File: src/rtl/clus_ctrl_pkg.sv
// Shared types and sizing helpers for the single-cluster convolution-pass sequencer.
package clus_ctrl_pkg;

    typedef enum logic [3:0] {
        S_IDLE,
        S_LD_WGHT,
        S_LD_IACT,
        S_SP_WGHT,
        S_SP_IACT,
        S_COMPUTE,
        S_WB_WAIT,
        S_RD_ISSUE,
        S_RD_WAIT,
        S_OUT_HOLD,
        S_DONE
    } state_e;

    // One spare bit above the bits needed for the largest count keeps compares clean.
    function automatic int cnt_width(input int max_count);
        return $clog2(max_count) + 1;
    endfunction

    function automatic int max_of4(input int a, input int b, input int c, input int d);
        int m;
        m = a;
        if (b > m) m = b;
        if (c > m) m = c;
        if (d > m) m = d;
        return m;
    endfunction

endpackage

File: src/rtl/clus_ctrl.sv
// Sequencer for one convolution pass: host load into GLBs, spad loads, PE compute,
// psum write-back wait, then a backpressured drain of the psum GLB.
module clus_ctrl
    import clus_ctrl_pkg::*;
#(
    parameter int DATA_BITWIDTH = 16,
    parameter int ADDR_BITWIDTH = 10,
    parameter int WGHT_COUNT    = 9,
    parameter int IACT_COUNT    = 144,
    parameter int PSUM_COUNT    = 100,
    parameter int WB_CYCLES     = 4,
    parameter int WGHT_BASE     = 0,
    parameter int IACT_BASE     = 0,
    parameter int PSUM_BASE     = 0
) (
    input  logic                     clk,
    input  logic                     reset,
    input  logic                     go,
    output logic                     busy,
    output logic                     done,
    input  logic                     in_valid,
    output logic                     in_ready,
    input  logic [DATA_BITWIDTH-1:0] in_data,
    output logic                     write_en_wght,
    output logic                     write_en_iact,
    output logic [ADDR_BITWIDTH-1:0] w_addr_wght,
    output logic [ADDR_BITWIDTH-1:0] w_addr_iact,
    output logic [DATA_BITWIDTH-1:0] w_data_wght,
    output logic [DATA_BITWIDTH-1:0] w_data_iact,
    output logic                     load_spad_ctrl_wght,
    output logic                     load_spad_ctrl_iact,
    input  logic                     load_done_wght,
    input  logic                     load_done_iact,
    output logic                     pe_start,
    input  logic                     write_psum_ctrl,
    output logic                     read_req_psum,
    output logic [ADDR_BITWIDTH-1:0] r_addr_psum,
    input  logic [DATA_BITWIDTH-1:0] r_data_psum,
    output logic                     out_valid,
    input  logic                     out_ready,
    output logic [DATA_BITWIDTH-1:0] out_data
);

    localparam int CNT_W = cnt_width(max_of4(WGHT_COUNT, IACT_COUNT, PSUM_COUNT, WB_CYCLES));

    localparam logic [CNT_W-1:0] WGHT_LAST = CNT_W'(WGHT_COUNT - 1);
    localparam logic [CNT_W-1:0] IACT_LAST = CNT_W'(IACT_COUNT - 1);
    localparam logic [CNT_W-1:0] PSUM_LAST = CNT_W'(PSUM_COUNT - 1);
    localparam logic [CNT_W-1:0] WB_LAST   = CNT_W'(WB_CYCLES - 1);

    state_e                   state_q, state_d;
    logic [CNT_W-1:0]         cnt_q, cnt_d;
    logic                     write_en_wght_q, write_en_wght_d;
    logic                     write_en_iact_q, write_en_iact_d;
    logic [ADDR_BITWIDTH-1:0] w_addr_wght_q, w_addr_wght_d;
    logic [ADDR_BITWIDTH-1:0] w_addr_iact_q, w_addr_iact_d;
    logic [DATA_BITWIDTH-1:0] w_data_wght_q, w_data_wght_d;
    logic [DATA_BITWIDTH-1:0] w_data_iact_q, w_data_iact_d;
    logic                     pe_start_q, pe_start_d;
    logic [DATA_BITWIDTH-1:0] out_data_q, out_data_d;

    always_comb begin
        state_d         = state_q;
        cnt_d           = cnt_q;
        write_en_wght_d = 1'b0;
        write_en_iact_d = 1'b0;
        w_addr_wght_d   = w_addr_wght_q;
        w_addr_iact_d   = w_addr_iact_q;
        w_data_wght_d   = w_data_wght_q;
        w_data_iact_d   = w_data_iact_q;
        pe_start_d      = 1'b0;
        out_data_d      = out_data_q;

        case (state_q)
            S_IDLE: begin
                if (go) begin
                    state_d = S_LD_WGHT;
                    cnt_d   = '0;
                end
            end
            S_LD_WGHT: begin
                if (in_valid) begin
                    write_en_wght_d = 1'b1;
                    w_addr_wght_d   = ADDR_BITWIDTH'(WGHT_BASE) + ADDR_BITWIDTH'(cnt_q);
                    w_data_wght_d   = in_data;
                    if (cnt_q == WGHT_LAST) begin
                        state_d = S_LD_IACT;
                        cnt_d   = '0;
                    end else begin
                        cnt_d = cnt_q + CNT_W'(1);
                    end
                end
            end
            S_LD_IACT: begin
                if (in_valid) begin
                    write_en_iact_d = 1'b1;
                    w_addr_iact_d   = ADDR_BITWIDTH'(IACT_BASE) + ADDR_BITWIDTH'(cnt_q);
                    w_data_iact_d   = in_data;
                    if (cnt_q == IACT_LAST) begin
                        state_d = S_SP_WGHT;
                        cnt_d   = '0;
                    end else begin
                        cnt_d = cnt_q + CNT_W'(1);
                    end
                end
            end
            S_SP_WGHT: begin
                if (load_done_wght) state_d = S_SP_IACT;
            end
            S_SP_IACT: begin
                // Registering the start pulse here makes it land on the first COMPUTE cycle.
                if (load_done_iact) begin
                    state_d    = S_COMPUTE;
                    pe_start_d = 1'b1;
                end
            end
            S_COMPUTE: begin
                if (write_psum_ctrl) begin
                    state_d = S_WB_WAIT;
                    cnt_d   = '0;
                end
            end
            S_WB_WAIT: begin
                if (cnt_q == WB_LAST) begin
                    state_d = S_RD_ISSUE;
                    cnt_d   = '0;
                end else begin
                    cnt_d = cnt_q + CNT_W'(1);
                end
            end
            S_RD_ISSUE: begin
                state_d = S_RD_WAIT;
            end
            S_RD_WAIT: begin
                out_data_d = r_data_psum;
                state_d    = S_OUT_HOLD;
            end
            S_OUT_HOLD: begin
                if (out_ready) begin
                    if (cnt_q == PSUM_LAST) begin
                        state_d = S_DONE;
                        cnt_d   = '0;
                    end else begin
                        state_d = S_RD_ISSUE;
                        cnt_d   = cnt_q + CNT_W'(1);
                    end
                end
            end
            S_DONE: begin
                state_d = S_IDLE;
            end
            default: begin
                state_d = S_IDLE;
                cnt_d   = '0;
            end
        endcase
    end

    always_ff @(posedge clk or negedge reset) begin
        if (!reset) begin
            state_q         <= S_IDLE;
            cnt_q           <= '0;
            write_en_wght_q <= 1'b0;
            write_en_iact_q <= 1'b0;
            w_addr_wght_q   <= '0;
            w_addr_iact_q   <= '0;
            w_data_wght_q   <= '0;
            w_data_iact_q   <= '0;
            pe_start_q      <= 1'b0;
            out_data_q      <= '0;
        end else begin
            state_q         <= state_d;
            cnt_q           <= cnt_d;
            write_en_wght_q <= write_en_wght_d;
            write_en_iact_q <= write_en_iact_d;
            w_addr_wght_q   <= w_addr_wght_d;
            w_addr_iact_q   <= w_addr_iact_d;
            w_data_wght_q   <= w_data_wght_d;
            w_data_iact_q   <= w_data_iact_d;
            pe_start_q      <= pe_start_d;
            out_data_q      <= out_data_d;
        end
    end

    assign busy                = (state_q != S_IDLE);
    assign done                = (state_q == S_DONE);
    assign in_ready            = (state_q == S_LD_WGHT) || (state_q == S_LD_IACT);
    assign write_en_wght       = write_en_wght_q;
    assign write_en_iact       = write_en_iact_q;
    assign w_addr_wght         = w_addr_wght_q;
    assign w_addr_iact         = w_addr_iact_q;
    assign w_data_wght         = w_data_wght_q;
    assign w_data_iact         = w_data_iact_q;
    assign load_spad_ctrl_wght = (state_q == S_SP_WGHT);
    assign load_spad_ctrl_iact = (state_q == S_SP_IACT);
    assign pe_start            = pe_start_q;
    assign read_req_psum       = (state_q == S_RD_ISSUE);
    // Address is forced to zero outside RD_ISSUE so the read port is quiet when idle.
    assign r_addr_psum         = read_req_psum ? (ADDR_BITWIDTH'(PSUM_BASE) + ADDR_BITWIDTH'(cnt_q))
                                               : '0;
    assign out_valid           = (state_q == S_OUT_HOLD);
    assign out_data            = out_data_q;

endmodule

File: config.mk
export PLATFORM = asap7
export DESIGN_NAME = clus_ctrl
export DESIGN_NICKNAME = d
export VERILOG_FILES = /design/src/rtl/clus_ctrl_pkg.sv /design/src/rtl/clus_ctrl.sv
export SDC_FILE = /design/constraint.sdc
export NUM_CORES = 1
export LEC_CHECK = 0
export ABC_AREA = 1
export BUFFER_PORTS_ARGS = -buffer_cell BUFx2_ASAP7_75t_R
export CAP_MARGIN = 20
export CORE_MARGIN = 1
export CORE_UTILIZATION = 38
export CORNER = BC
export CTS_BUF_LIST = BUFx8_ASAP7_75t_R BUFx16f_ASAP7_75t_R
export DETAILED_ROUTE_END_ITERATION = 10
export PLACE_DENSITY = 0.57
export RECOVER_POWER = 25
export SETUP_SLACK_MARGIN = 5.0
export SLEW_MARGIN = 20
export SYNTH_ARGS = -nofsm -noshare
export SYNTH_HDL_FRONTEND = slang
export SYNTH_SLANG_ARGS = --single-unit
File: constraint.sdc
# times in ps, capacitances in fF
create_clock -name clk -period 270 [get_ports clk]
set_clock_uncertainty 20 [all_clocks]
set_input_delay 67.5 -clock clk [delete_from_list [all_inputs] [get_ports clk]]
set_output_delay 67.5 -clock clk [all_outputs]
set_load 5 [all_outputs]
==> run metrics <==
fin crit period=268 ps; Initial Util=roughly 39%; M4 routed WL=~110 um; CTS clk-pin slew, worst paths=13 ps; Syn Inst Count=about 500; critical path class=register to primary output; sequential fraction of the synthesis area=47.4%; first-pass GRT wire length=around 2.3 mm; detailed placement HPWL=1.11 mm; Yosys top cell by area=DFFASRHQNx1; Max Used Layer=M5; GPL Wtd Cong=0.545; drt wl/cell=1.75 um; root buf cell=BUFx8; CORE AREA=169 um2; Arr. time, crit path=180 ps; die area=229 um2; top_reg_cell synth=DFFASRHQNx1; final wirelength=~1.5 mm; CP Data Required Time=183 ps; H-tree levels=3; final period utilization=99.1%; design area=just under 90 um2; CTS tree=built; number of port buffers=124; Netlist cell types=23; critical path endpoint category=primary output; placed instance area=81.4 um2; Worst setup SP type=register; FFs w/ async S/R, synth=100%; gr usage total=7.92%; CTS Buffer Depth=2; via count=4,801; Iter 0 DRT Violations=131; IO Count=about 130; # DRC=0; vias in the first global route=4,600; Final ANT Viol Nets=0; wl on M2=about 600 um; Yosys top cell area share=47.4%; RSZ-0062 raised after global routing=yes; Total Nets Final=roughly 790; Layout Utilization=51.7%; highest clock rate=3740 MHz; Via density=5.67; most common cell in the netlist=INVx1; Max Slew Vio Count=0; clock sink total=82; n_diodes=0; Cell Area, Synth=~66 um2; area growth from synthesis to layout=33.6%; CTS buffer count=9; Die W=15.1 um; maxcap violations=0; worst skew pair latency=41 ps; row cnt=between 40 and 50; Worst slew margin=about 61%; Post-synth top cells=97 x INVx1, 93 x NOR2x1, 82 x DFFASRHQNx1, 67 x AO21x1, 34 x NAND2x1; largest net degree at the start of global routing=37; Min-Delay Path Class=primary input to asynchronous set/reset pin; height of the die=15.1 um; Final setup viols=0; Worst Max-Slew Pin Slew=126 ps; M3 routed WL=688 um; Pleak=44.1 nW; mean area per synthesized cell=0.132 um2; register bit total from synthesis=between 80 and 90; Pwr per Cell Area=30,300 mW/mm2; Fillers=943; GRT overflow=0; maximum fanout along the worst path=4; share of cells above drive strength 1=30.8%; status=complete, no violations; Area contributors post-synth=DFFASRHQNx1 47%, NOR2x1 12%, AO21x1 8.9%; Warnings, synthesis=1; drt first pass iters=2; VDD IR max=6390 uV; Hold Vio Cnt, Final=0
[sequential cells by signal, summed over array words and instances (netlist names)]
| register | flops |
|---|---|
| cnt_q | 9 |
| out_data | 16 |
| pe_start | 1 |
| state_q | 4 |
| w_addr_iact | 9 |
| w_addr_wght | 9 |
| w_data_iact | 16 |
| w_data_wght | 16 |
| write_en_iact | 1 |
| write_en_wght | 1 |
[final cells by class]
cell class	instances	area [um2]	share of cell area [%]
Timing Repair Buffer	177	14.3	16.3
Clock inverter	4	0.292	0.333
Multi-Input combinational cell	285	28.4	32.5
Inverter	105	4.83	5.51
Tap cell	96	2.80	3.20
Clock buffer	12	2.10	2.40
Sequential cell	82	31.1	35.5
Tie cell	85	3.72	4.25
[report_power, final]
group	total (mW)	switching [mW]	internal, mW
logic	1.53	0.956	0.576
clock network	0.373	0.166	0.207
registers	0.745	0.111	0.635
[cell usage in the layout, fill, tap and decap left out, types with 12 or more instances in the layout]
master       instances
NOR2x1              89
BUFx2              111
TIEHIx1             82
OAI21x1             30
INVx1               98
DFFASRHQNx1         82
BUFx3               59
AO21x1              67
NAND2x1             31
NAND2x2             14
BUFx8               12
AND3x1              23
[final timing paths]
path                        startpoint                  end  slack (ps)  depth (start not counted)
hold / removal                   reset             pe_start          13                          1
max in group asynchronous        reset       w_addr_wght[2]         109                          2
hold reg to reg            out_data[1]          out_data[1]          28                          2
setup reg to reg            state_q[0]             cnt_q[7]          13                         11
min in group clk           in_data[10]      w_data_iact[10]          20                          2
setup / recovery            state_q[3]  load_spad_ctrl_wght           2                          6
[through the flow]
| step | setup WS (ps) | hold WS, ps | cells | setup TNS (ps) | total power, mW |
|---|---|---|---|---|---|
| 2_1_floorplan | 15.6 | 25.2 | 578 | 0 | 1.83 |
| 3_3_place_gp | 22.7 | 27.7 | 797 | 0 | 2.16 |
| 3_5_place_dp | 20.5 | 27.5 | 797 | 0 | 2.17 |
| 4_1_cts | -0.324 | 16.8 | 831 | -0.324 | 2.61 |
| 5_1_grt | -4.05 | 13.9 | 846 | -17.1 | 2.75 |
| 6_report | 2.33 | 13.1 | 846 | 0 | 2.65 |
[logic make-up after synthesis]
logic type      share of synthesized area (%)
other cells                             0.134
simple gates                             27.0
buf+inv                                  9.77
xor+xnor                                0.490
compound gates                           15.2
flops                                    47.4
[layer usage]
| metal | global-route usage [%] | vias to the layer above |
|---|---|---|
| M5 | 3.26 | 0 |
| M3 | 14.8 | 236 |
| M7 | 0 | - |
| M2 | 18.6 | 2567 |
| M1 | - | 1912 |
| M6 | 0 | 0 |
| M4 | 2.32 | 86 |
[critical path, stage by stage (launching register included)]
cell and delay (ps):
DFFASRHQNx1 46, BUFx3 19, NAND2x2 11, INVx3 13, NAND2x1 18, INVx1 8
BUFx2 20
[what timing repair did]
action / CTS / global route
hold buffers: 0 / 0
setup endpoints to repair: 15 / 16
setup buffers: 17 / 16
gates cloned: 1 / 0
gates resized for setup: 29 / 5
pin swaps: 8 / 9
No activity file was read; power rests on OpenSTA's default activity.
